### config.mk
export PLATFORM = ihp-sg13g2
export DESIGN_NAME = vending_ctrl
export DESIGN_NICKNAME = d
export VERILOG_FILES = /design/src/rtl/vending_ctrl.sv
export SDC_FILE = /design/constraint.sdc
export NUM_CORES = 1
export LEC_CHECK = 0
export BUFFER_PORTS_ARGS = -buffer_cell sg13g2_buf_2
export CORE_MARGIN = 35
export CORE_UTILIZATION = 39
export CTS_BUF_LIST = sg13g2_buf_8
export DETAILED_ROUTE_END_ITERATION = 8
export GPL_TIMING_DRIVEN = 0
export MAX_ROUTING_LAYER = Metal4
export PLACE_DENSITY = 0.59
export SLEW_MARGIN = 20
export SYNTH_ARGS = -nofsm -noshare
export SYNTH_HDL_FRONTEND = slang
export SYNTH_SLANG_ARGS = --single-unit
### constraint.sdc
create_clock -name clk -period 2.9 [get_ports clk]
set_input_delay 0 -clock clk [delete_from_list [all_inputs] [get_ports clk]]
set_output_delay 0 -clock clk [all_outputs]
set_load 0.02 [all_outputs]
### src/rtl/vending_ctrl.sv
// vending_ctrl: coin vending controller with synchronised, edge-detected buttons and coins.
// Optional refund path (X_button, change, change_valid, REFUND state) enabled by defining VM_REFUND_EN.

module vending_ctrl_sync (
    input  logic clk,
    input  logic rst,
    input  logic en,
    input  logic din,
    output logic ev
);
    logic s1, s2, prev;

    always_ff @(posedge clk or negedge rst) begin
        if (!rst) begin
            s1   <= 1'b0;
            s2   <= 1'b0;
            prev <= 1'b0;
            ev   <= 1'b0;
        end else begin
            s1   <= din;
            s2   <= s1;
            prev <= s2;
            // en holds events off until prev reflects real input, so a level held across reset is not an edge
            ev   <= en & s2 & ~prev;
        end
    end
endmodule

module vending_ctrl #(
    parameter int                          N_ITEMS     = 5,
    parameter int                          CREDIT_W    = 7,
    parameter int                          MAX_CREDIT  = 99,
    parameter logic [N_ITEMS*CREDIT_W-1:0] PRICES      = {7'd8, 7'd10, 7'd6, 7'd5, 7'd7},
    parameter int                          DENY_CYCLES = 4
) (
    input  logic                clk,
    input  logic                rst,
    input  logic                L_button,
    input  logic                R_button,
    input  logic                C_button,
    input  logic [3:0]          switch,
`ifdef VM_REFUND_EN
    input  logic                X_button,
`endif
    output logic [2:0]          sel,
    output logic [CREDIT_W-1:0] price,
    output logic [CREDIT_W-1:0] credit,
    output logic [N_ITEMS-1:0]  afford,
    output logic                vend,
    output logic [2:0]          vend_item,
`ifdef VM_REFUND_EN
    output logic [CREDIT_W-1:0] change,
    output logic                change_valid,
`endif
    output logic                deny
);
    localparam int TW  = CREDIT_W + 2;
    localparam int DCW = (DENY_CYCLES > 2) ? $clog2(DENY_CYCLES) : 1;
    localparam logic [2:0] LAST_SEL = 3'(N_ITEMS - 1);

    localparam logic [2:0] S_IDLE   = 3'd0;
    localparam logic [2:0] S_CREDIT = 3'd1;
    localparam logic [2:0] S_VEND   = 3'd2;
    localparam logic [2:0] S_DENY   = 3'd3;
`ifdef VM_REFUND_EN
    localparam logic [2:0] S_REFUND = 3'd4;
    localparam int N_IN = 8;
`else
    localparam int N_IN = 7;
`endif

    logic [2:0]          state, state_nxt;
    logic [DCW-1:0]      deny_cnt, cnt_nxt;
    logic [2:0]          sel_nxt, item_nxt;
    logic [CREDIT_W-1:0] credit_nxt;
    logic [TW-1:0]       coin_sum, base, total;
    logic [2:0]          vld_pipe;
    logic [N_IN-1:0]     in_raw, in_ev;
    logic [3:0]          coin_ev;
    logic                l_ev, r_ev, c_ev, nav_ok;
`ifdef VM_REFUND_EN
    logic                x_ev, cv_nxt;
    logic [CREDIT_W-1:0] change_nxt;

    assign in_raw = {X_button, C_button, R_button, L_button, switch};
    assign x_ev   = in_ev[7];
`else
    assign in_raw = {C_button, R_button, L_button, switch};
`endif

    assign coin_ev = in_ev[3:0];
    assign l_ev    = in_ev[4];
    assign r_ev    = in_ev[5];
    assign c_ev    = in_ev[6];

    for (genvar g = 0; g < N_IN; g++) begin : g_sync
        vending_ctrl_sync u_sync (
            .clk (clk),
            .rst (rst),
            .en  (vld_pipe[2]),
            .din (in_raw[g]),
            .ev  (in_ev[g])
        );
    end

    always_comb begin
        coin_sum = '0;
        if (coin_ev[0]) coin_sum = coin_sum + TW'(1);
        if (coin_ev[1]) coin_sum = coin_sum + TW'(5);
        if (coin_ev[2]) coin_sum = coin_sum + TW'(10);
        if (coin_ev[3]) coin_sum = coin_sum + TW'(20);
    end

    always_comb begin
        price = '0;
        for (int i = 0; i < N_ITEMS; i++) begin
            if (sel == 3'(i)) price = PRICES[i*CREDIT_W +: CREDIT_W];
            afford[i] = (credit >= PRICES[i*CREDIT_W +: CREDIT_W]);
        end
    end

    assign vend   = (state == S_VEND);
    assign deny   = (state == S_DENY);
    assign nav_ok = (state == S_IDLE) || (state == S_CREDIT);

    always_comb begin
        sel_nxt = sel;
        if (nav_ok && (l_ev ^ r_ev)) begin
            if (r_ev) sel_nxt = (sel == LAST_SEL) ? 3'd0 : sel + 3'd1;
            else      sel_nxt = (sel == 3'd0) ? LAST_SEL : sel - 3'd1;
        end
    end

    always_comb begin
        state_nxt = state;
        cnt_nxt   = deny_cnt;
        item_nxt  = vend_item;
        base      = TW'(credit);
`ifdef VM_REFUND_EN
        change_nxt = '0;
        cv_nxt     = 1'b0;
`endif
        case (state)
            S_IDLE: begin
                if (c_ev) begin
                    state_nxt = S_DENY;
                    cnt_nxt   = '0;
                end else if (coin_sum != '0) begin
                    state_nxt = S_CREDIT;
                end
            end
            S_CREDIT: begin
`ifdef VM_REFUND_EN
                if (x_ev) begin
                    state_nxt  = S_REFUND;
                    change_nxt = credit;
                    cv_nxt     = 1'b1;
                    base       = '0;
                end else
`endif
                if (c_ev) begin
                    // purchase is judged on the pre-coin credit; same-cycle coins land after the deduction
                    if (credit >= price) begin
                        base      = TW'(credit - price);
                        state_nxt = S_VEND;
                        item_nxt  = sel;
                    end else begin
                        state_nxt = S_DENY;
                        cnt_nxt   = '0;
                    end
                end
            end
            S_VEND: state_nxt = S_IDLE;
            S_DENY: begin
                if (deny_cnt == DCW'(DENY_CYCLES - 1)) state_nxt = S_CREDIT;
                else                                   cnt_nxt   = deny_cnt + 1'b1;
            end
`ifdef VM_REFUND_EN
            S_REFUND: state_nxt = S_IDLE;
`endif
            default: state_nxt = S_IDLE;
        endcase

        total = base + coin_sum;
        if (total > TW'(MAX_CREDIT)) begin
            credit_nxt = CREDIT_W'(MAX_CREDIT);
`ifdef VM_REFUND_EN
            change_nxt = CREDIT_W'(total - TW'(MAX_CREDIT));
            cv_nxt     = 1'b1;
`endif
        end else begin
            credit_nxt = total[CREDIT_W-1:0];
        end

        if (state == S_VEND) state_nxt = (credit_nxt != '0) ? S_CREDIT : S_IDLE;
`ifdef VM_REFUND_EN
        if (state == S_REFUND) state_nxt = (credit_nxt != '0) ? S_CREDIT : S_IDLE;
`endif
    end

    always_ff @(posedge clk or negedge rst) begin
        if (!rst) begin
            state     <= S_IDLE;
            credit    <= '0;
            sel       <= '0;
            vend_item <= '0;
            deny_cnt  <= '0;
            vld_pipe  <= '0;
`ifdef VM_REFUND_EN
            change       <= '0;
            change_valid <= 1'b0;
`endif
        end else begin
            state     <= state_nxt;
            credit    <= credit_nxt;
            sel       <= sel_nxt;
            vend_item <= item_nxt;
            deny_cnt  <= cnt_nxt;
            vld_pipe  <= {vld_pipe[1:0], 1'b1};
`ifdef VM_REFUND_EN
            change       <= change_nxt;
            change_valid <= cv_nxt;
`endif
        end
    end
endmodule

==> flow_summary.json, run 1 <==
{
  "pin_count": 36,
  "cts.clk_slew.worst_paths_ns": 0.03,
  "start_kind": "flop",
  "htreeDepth": 3,
  "finalCritPeriodShare": 0.887,
  "fp.dieW_um": 185,
  "final_cells": 412,
  "antenna_cells": 0,
  "synthTopCellsByArea": "dfrbpq_1 (46%), nor2_1 (5.5%), o21ai_1 (5.3%)",
  "grt_usage": 0.0561,
  "coreArea_sq_mm": 0.0125,
  "synth_area_sq_mm": 0.00512,
  "drt-pass1-iter-count": 4,
  "start_util": 0.409,
  "hold_path_class": "in -> async",
  "die-area_sq_mm": 0.0341,
  "status": "complete, no violations",
  "rsz0062_at_grt": "no",
  "synth_top_area_frac": 0.459,
  "worst_pin_slew_ns": 0.402,
  "ir_worst_vdd_mv": 3.82,
  "hold_slack_ns": 0.0308,
  "place_inst": 391,
  "synth_cell_types": 33,
  "critPathArrivalTime_ns": 2.63,
  "area_growth_syn_to_layout_pct": 15.8,
  "relSlewSlack": 0.840,
  "dp_hpwl_mm": 8.04,
  "drive_above_1_share": 0.131,
  "end_kind": "flop",
  "wirelength_mm": 10.2,
  "wl_per_cell_um": 24.9,
  "p_per_area_mw_per_mm2": 410,
  "tap_cells": 0,
  "row_count": 29,
  "ys.flop_type": "dfrbpq_1",
  "synthCells": 338,
  "nNetsFinal": 423,
  "min_period_ns": 2.57,
  "clkLatencyLatePin_ns": 0.17,
  "die_h_um": 185,
  "setup.worst_path.class": "reg -> reg",
  "drc": 0,
  "synth_common_cells": "dfrbpq_1 (48), nor2_1 (39), nand2_1 (35)",
  "postSynthAreaPerCell_sq_um": 15.2,
  "cts_tree": "built",
  "setup_viol": 0,
  "cts_sinks": 48,
  "port_buffers": 32,
  "p_leak_nw": 442,
  "cp.required_ns": 2.96,
  "cts_resized": 0,
  "grt_pass1_wl_mm": 16.1,
  "finalClockSkew_ns": 0.00294,
  "root_buffer": "buf_8",
  "synth_most_common_cell": "dfrbpq_1",
  "cts_buffers": 9,
  "yosysSeqAreaShare": 0.459,
  "max_clock_freq_mhz": 389,
  "antenna_found_initial": 0,
  "fill_cells": 747,
  "hold_viol_final": 0,
  "drt_iter0_markers": 183,
  "maxCapViolCount": 0,
  "cts.path.max_buffers": 2,
  "fin_area_sq_mm": 0.00593,
  "viasPerCell": 6.22,
  "yosysTopAreaCell": "dfrbpq_1",
  "place_area_sq_mm": 0.00556,
  "tns_ns": 0,
  "grt_pass1_vias": 2609,
  "antenna_left": 0,
  "cp_max_fo": 8,
  "drv_fanout": 0,
  "overflow": 0,
  "synth-seq-cells": 48,
  "via_count": 2562,
  "slew_viol_final": 0,
  "routabilityCongestion": 0.643,
  "yosysWarnings": 1,
  "grt_max_degree": 9
}
==> layout by cell type, fill, tap and decap left out <==
cell / n
a221oi_1: 9
nand3b_1: 3
a21o_1: 13
and4_1: 3
xnor2_1: 7
inv_1: 16
or4_1: 1
o21ai_1: 30
nand4_1: 5
xor2_1: 5
nand2_1: 35
a22oi_1: 6
dlygate4sd3_1: 7
buf_4: 1
dfrbpq_1: 48
buf_2: 39
nor4_1: 6
or3_1: 4
tielo: 3
nand3_1: 13
and2_1: 10
buf_8: 11
mux2_1: 5
buf_1: 30
nor2_1: 39
nand2b_1: 13
nor2b_1: 5
a21oi_1: 25
nor3_1: 13
a21o_2: 2
and3_1: 2
nor4_2: 1
tiehi: 1
or2_1: 1
==> cell families (layout without fill, tap and decap cells) <==
family	after synthesis	in the layout	share of synthesized area
compound gates	85	85	0.174
xor+xnor	12	12	0.0340
buf+inv	32	104	0.0492
mux	5	5	0.0177
simple gates	154	154	0.264
flops	48	48	0.459
other cells	2	4	0.00283
==> power by group <==
part / internal [mW] / total (mW) / switching (mW)
registers: 1.04 / 1.11 / 0.0670
clock network: 0.228 / 0.377 / 0.149
logic: 0.369 / 0.947 / 0.578
==> worst paths after layout <==
kind                                          to        start  cells after the start  slack [ns]
min in group clk                     vld_pipe[1]  vld_pipe[0]                      0        0.19
min                                    credit[6]          rst                      1        0.03
max reg2reg                            credit[2]     state[1]                     17        0.33
max in group asynchronous  g_sync[5].u_sync.prev          rst                      4        2.16
min reg2reg                          vld_pipe[1]  vld_pipe[0]                      0        0.19
max                                    credit[2]     state[1]                     17        0.33
==> flip-flops by register name, indices dropped and copies added, names as in the netlist, 3 cells and up <==
name,flops
credit,7
vend_item,3
g_sync.u_sync.s1,7
g_sync.u_sync.prev,7
g_sync.u_sync.s2,7
sel,3
vld_pipe,3
g_sync.u_sync.ev,7
==> metrics by stage <==
stage / total power, mW / setup WS, ns / util
global route: 2.57 / 0.143 / 0.474
detailed placement: 2.03 / 0.0531 / 0.444
finish: 2.43 / 0.327 / 0.474
floorplan: 1.73 / 0.763 / -
global placement: 2.00 / 0.216 / 0.433
CTS: 2.43 / 0.0310 / 0.470
==> metal layers <==
metal	vias to the layer above	GRT usage	routed length (um)
Metal3	43	0.0692	4900
Metal1	1365	-	-
Metal2	1154	0.0955	5160
Metal5	-	-	0
Metal4	0	0	187
==> what timing repair did <==
| item | 4_1_cts | 5_1_grt |
|---|---|---|
| endpoints found under the hold margin | 7 | 0 |
| endpoints found under the setup margin | 0 | 5 |
| hold buffers | 7 | 0 |
| setup buffers | 0 | 5 |
==> critical path: stages, from the launching register on <==
cell	delay (ns)
dfrbpq_1	0.16
buf_2	0.07
buf_1	0.14
nand3b_1	0.13
buf_2	0.10
buf_1	0.14
nor3_1	0.15
xor2_1	0.18
a21oi_1	0.13
a22oi_1	0.24
a21o_1	0.23
a21oi_1	0.09
nor4_1	0.20
a22oi_1	0.09
a221oi_1	0.16
buf_2	0.13
buf_1	0.08
nor2_1	0.03
==> area by class of cell <==
cell class	instances	area (sq um)	share of cell area
multi-input combinational	256	2500	0.422
sequential	48	2350	0.396
timing repair buffer	63	582	0.0982
clock buffer	9	212	0.0358
buffer	16	165	0.0278
inverter	16	87.1	0.0147
tie	4	29.0	0.00489
Power figures use the tool's default switching activity.
==> run 2, diff against run 1 <==
- PLACE_DENSITY: 0.59 -> 0.62
==> run 2 against run 1 <==
Against the previous run: sequential share of layout area grew 0.11 points; count of clock-buffer cells in the layout unchanged; die area is the same; critical path type unchanged; largest power group unchanged.
==> flow_summary.json, run 2 (same netlist as run 1, synthesis figures left out) <==
{
  "status": "complete, no violations",
  "finalClockSkew_ns": 0.00278,
  "relSlewSlack": 0.833,
  "row_count": 29,
  "wirelength_mm": 10.0,
  "die_h_um": 185,
  "fill_cells": 745,
  "multi_input_area_sq_mm": 0.00250,
  "p_per_area_mw_per_mm2": 408,
  "grt_pass1_wl_mm": 15.5,
  "regArea_sq_mm": 0.00235,
  "final_common_cell": "dfrbpq_1",
  "comb_power_share": 0.384,
  "cts.path.max_buffers": 2,
  "p_int_mw": 1.63,
  "via_count": 2567,
  "coreArea_sq_mm": 0.0125,
  "drive_above_1_share": 0.129,
  "cts_resized": 0,
  "viasPerCell": 6.26,
  "antenna_left": 0,
  "overflow": 0,
  "cp_max_fo": 8,
  "totalPowerFinal_mw": 2.41,
  "end_kind": "flop",
  "rsz0062_at_grt": "no",
  "root_buffer": "buf_8",
  "port_buffers": 32,
  "pwr-share-seq": 0.458,
  "routabilityCongestion": 0.635,
  "slew_viol_final": 0,
  "critPathArrivalTime_ns": 2.70,
  "finalCritPeriodShare": 0.915,
  "drv_fanout": 0,
  "hold_viol_final": 0,
  "cts.clk_slew.worst_paths_ns": 0.03,
  "nNetsFinal": 421,
  "switching_share": 0.325,
  "pin_count": 36,
  "antenna_found_initial": 0,
  "cp.required_ns": 2.95,
  "ir_worst_vdd_mv": 3.98,
  "start_util": 0.409,
  "grt_usage": 0.0540,
  "p_leak_nw": 446,
  "drt-pass1-iter-count": 4,
  "grt_max_degree": 9,
  "htreeDepth": 3,
  "worst_pin_slew_ns": 0.419,
  "maxCapViolCount": 0,
  "hold_path_class": "in -> async",
  "die-area_sq_mm": 0.0341,
  "cts_sinks": 48,
  "cts_tree": "built",
  "tap_cells": 0,
  "setup_viol": 0,
  "fp.dieW_um": 185,
  "clkLatencyLatePin_ns": 0.17,
  "switchingPower_mw": 0.784,
  "grt_pass1_vias": 2496,
  "r2r_cells": 15,
  "dp_hpwl_mm": 7.79,
  "drt_iter0_markers": 138,
  "min_period_ns": 2.65,
  "max_clock_freq_mhz": 377,
  "setup.worst_path.class": "reg -> reg",
  "drc": 0,
  "antenna_cells": 0,
  "cts_buffers": 9,
  "layout_common_cells": "dfrbpq_1 (48), nor2_1 (39), buf_2 (38), nand2_1 (35), o21ai_1 (30)",
  "area_growth_syn_to_layout_pct": 15.5,
  "wl_per_cell_um": 24.4,
  "clockPowerShare": 0.158,
  "start_kind": "flop",
  "tns_ns": 0
}
## run 2: per-stage QoR
| step | instance area, sq um | setup WS (ns) | hold slack, ns | cells | utilization |
|---|---|---|---|---|---|
| 6_report | 5910 | 0.246 | 0.0387 | 410 | 0.472 |
| 3_3_place_gp | 5430 | 0.244 | 0.0912 | 372 | 0.433 |
| 5_1_grt | 5910 | 0.00975 | 0.0376 | 410 | 0.472 |
| 2_1_floorplan | 5140 | 0.763 | 0.0322 | 340 | - |
| 4_1_cts | 5890 | 0.0833 | 0.0334 | 407 | 0.470 |
| 3_5_place_dp | 5560 | 0.102 | 0.0913 | 391 | 0.444 |
## run 2: final cells by class
class                   count  area share
multi-input cells         256       0.423
clock buffers               9      0.0359
flip-flops and latches     48       0.398
inverters                  16      0.0147
repair buffers             61      0.0957
plain buffers              16      0.0279
tie cells                   4     0.00491
## run 2: final timing paths
path,slack (ns),from,end
max,0.25,state[1],credit[1]
min reg2reg,0.19,g_sync[5].u_sync.s1,g_sync[5].u_sync.s2
min,0.04,rst,credit[6]
min in group clk,0.19,g_sync[5].u_sync.s1,g_sync[5].u_sync.s2
max reg2reg,0.25,state[1],credit[1]
max in group asynchronous,1.93,rst,g_sync[6].u_sync.prev
## run 2: power by group through the flow
stage	logic (mW)	clock network (mW)	registers (mW)
floorplan	0.585	0	1.14
global placement	0.875	0	1.12
detailed placement	0.911	0	1.11
CTS	0.922	0.398	1.11
global route	1.02	0.411	1.12
finish	0.925	0.382	1.11
## run 2: timing repair
action | in CTS | in global routing
endpoints found under the setup margin | 0 | 5
hold buffers | 7 | 0
hold endpoints to repair | 7 | 0
setup buffers | 0 | 3
## run 2: layer usage
layer | global-route usage | vias to the layer above | routed length (um)
Metal5 | - | - | 0
Metal4 | 0 | 0 | 355
Metal2 | 0.0920 | 1140 | 4820
Metal1 | - | 1359 | -
Metal3 | 0.0667 | 68 | 4820
## run 2: worst max-delay path, stage by stage (launching register included)
cell and delay, ns:
dfrbpq_1 0.16, buf_2 0.07, buf_1 0.13, nand3b_1 0.13, buf_2 0.10, buf_1 0.14, nor3_1 0.13, xor2_1 0.19
a21oi_1 0.14, a22oi_1 0.25, a21o_1 0.22, a21oi_1 0.08, nor4_1 0.20, a22oi_1 0.09, a221oi_1 0.30, or3_1 0.18
==> run 3, diff against run 2 <==
- CTS_BUF_LIST: sg13g2_buf_8 -> unset
==> run 3 against run 2 <==
Against the previous run: count of clock-buffer cells in the layout is the same; first-iteration DRC count increased by 6.5%; clock skew up 0.0030 ns; flip-flop and latch count did not move; total power decreased by 5.6%; maximum frequency shrank 1.1%; worst setup slack got worse by 0.031 ns; register-to-register slack worse by 0.03 ns; clock power decreased by 35%; utilization is 0.52 points lower; via count did not move; critical endpoint unchanged; largest power group unchanged.
==> flow_summary.json, run 3 (same netlist as run 1, synthesis figures left out) <==
{
  "start_util": 0.409,
  "setup.worst_path.class": "reg -> reg",
  "wl_per_cell_um": 24.3,
  "place_ws_ns": 0.102,
  "nNetsFinal": 422,
  "r2r_end": "credit[1]",
  "hold_viol_final": 0,
  "port_buffers": 32,
  "place_inst": 391,
  "endpoint": "credit[1]",
  "cts_resized": 0,
  "routabilityCongestion": 0.635,
  "cp_max_fo": 8,
  "drt_iter0_markers": 147,
  "grt_pass1_wl_mm": 15.6,
  "final_cells": 411,
  "antenna_found_initial": 0,
  "grt_usage": 0.0544,
  "pin_count": 36,
  "status": "complete, no violations",
  "cts.path.max_buffers": 2,
  "clkLatencyLatePin_ns": 0.23,
  "overflow": 0,
  "setup_viol": 0,
  "drive_above_1_share": 0.129,
  "critPathArrivalTime_ns": 2.80,
  "coreArea_sq_mm": 0.0125,
  "cts_tree": "built",
  "setup_ws_ns": 0.216,
  "max_clock_freq_mhz": 373,
  "drc": 0,
  "finalClockSkew_ns": 0.00574,
  "htreeDepth": 3,
  "relSlewSlack": 0.828,
  "p_per_area_mw_per_mm2": 389,
  "maxCapViolCount": 0,
  "start_kind": "flop",
  "end_kind": "flop",
  "grt_pass1_vias": 2504,
  "worst_pin_slew_ns": 0.431,
  "antenna_left": 0,
  "antenna_cells": 0,
  "area_growth_syn_to_layout_pct": 14.2,
  "hold_path_class": "reg -> reg",
  "fill_cells": 750,
  "wirelength_mm": 10.0,
  "cts.clk_slew.worst_paths_ns": 0.05,
  "cts_sinks": 48,
  "r2r_cells": 15,
  "r2r_start": "state[1]",
  "fin_util": 0.467,
  "die_h_um": 185,
  "viasPerCell": 6.25,
  "tns_ns": 0,
  "cp.required_ns": 3.01,
  "fin_area_sq_mm": 0.00585,
  "cts_buffers": 9,
  "ff2ff_setup_slack_ns": 0.22,
  "finalCritPeriodShare": 0.926,
  "row_count": 29,
  "ir_worst_vdd_mv": 3.94,
  "dp_hpwl_mm": 7.79,
  "final_common_cell": "dfrbpq_1",
  "tap_cells": 0,
  "p_leak_nw": 446,
  "place_area_sq_mm": 0.00556,
  "drt-pass1-iter-count": 4,
  "drv_fanout": 0,
  "slew_viol_final": 0,
  "fp.dieW_um": 185,
  "root_buffer": "buf_4",
  "critical_path.startpoint": "state[1]",
  "hp-start": "g_sync[5].u_sync.s1",
  "min_period_ns": 2.68,
  "rsz0062_at_grt": "no",
  "via_count": 2567,
  "layout_common_cells": "dfrbpq_1 (48), nor2_1 (39), buf_2 (38), nand2_1 (35), o21ai_1 (30)",
  "die-area_sq_mm": 0.0341,
  "grt_max_degree": 9
}
run 3: cell count changes in the layout (fill, tap and decap cells not counted), sizes merged:
cell / change
dlygate4sd3: +1
run 3: worst min-delay path by stage:
| stage | to | slack [ns] | depth (start not counted) |
|---|---|---|---|
| after detailed placement | g_sync[2].u_sync.s1 | 0.09 | 1 |
| after global routing | g_sync[4].u_sync.s2 | 0.20 | 0 |
| final | g_sync[5].u_sync.s2 | 0.20 | 0 |
| after CTS | g_sync[5].u_sync.s2 | 0.20 | 0 |
| after floorplan | g_sync[0].u_sync.s1 | 0.03 | 0 |
| after global placement | g_sync[1].u_sync.s1 | 0.09 | 1 |
run 3: layout make-up:
class | count | area (sq um) | area share
plain buffers | 16 | 165 | 0.0282
clock buffers | 9 | 131 | 0.0223
inverters | 16 | 87.1 | 0.0149
multi-input cells | 256 | 2500 | 0.428
flip-flops and latches | 48 | 2350 | 0.402
tie cells | 4 | 29.0 | 0.00496
repair buffers | 62 | 582 | 0.0996
run 3: per-stage QoR:
stage          hold WS (ns)  power, mW
5_1_grt               0.199       2.42
4_1_cts               0.197       2.29
2_1_floorplan        0.0322       1.73
6_report              0.196       2.28
3_5_place_dp         0.0913       2.02
3_3_place_gp         0.0912       1.99
run 3: where the power goes:
part	switching (mW)	internal (mW)
registers	0.0662	1.04
clock network	0.134	0.114
logic	0.564	0.361
total	0.765	1.51
run 3: per-layer routing:
| layer | share of wire | wire (um) | GRT usage |
|---|---|---|---|
| Metal2 | 0.48 | 4820 | 0.0915 |
| Metal3 | 0.48 | 4800 | 0.0676 |
| Metal4 | 0.038 | 378 | 0.000645 |
| Metal5 | 0 | 0 | - |
run 3: worst max-delay path, stage by stage, from the launching register on:
cell	delay, ns
dfrbpq_1	0.17
buf_2	0.07
buf_1	0.13
nand3b_1	0.13
buf_2	0.10
buf_1	0.14
nor3_1	0.13
xor2_1	0.19
a21oi_1	0.14
a22oi_1	0.26
a21o_1	0.23
a21oi_1	0.09
nor4_1	0.21
a22oi_1	0.09
a221oi_1	0.31
or3_1	0.18
run 3: repair_timing:
| action | in CTS | in global routing |
|---|---|---|
| setup buffers | 0 | 3 |
| hold buffers | 8 | 0 |
| endpoints found under the setup margin | 0 | 5 |
| hold endpoints to repair | 8 | 0 |
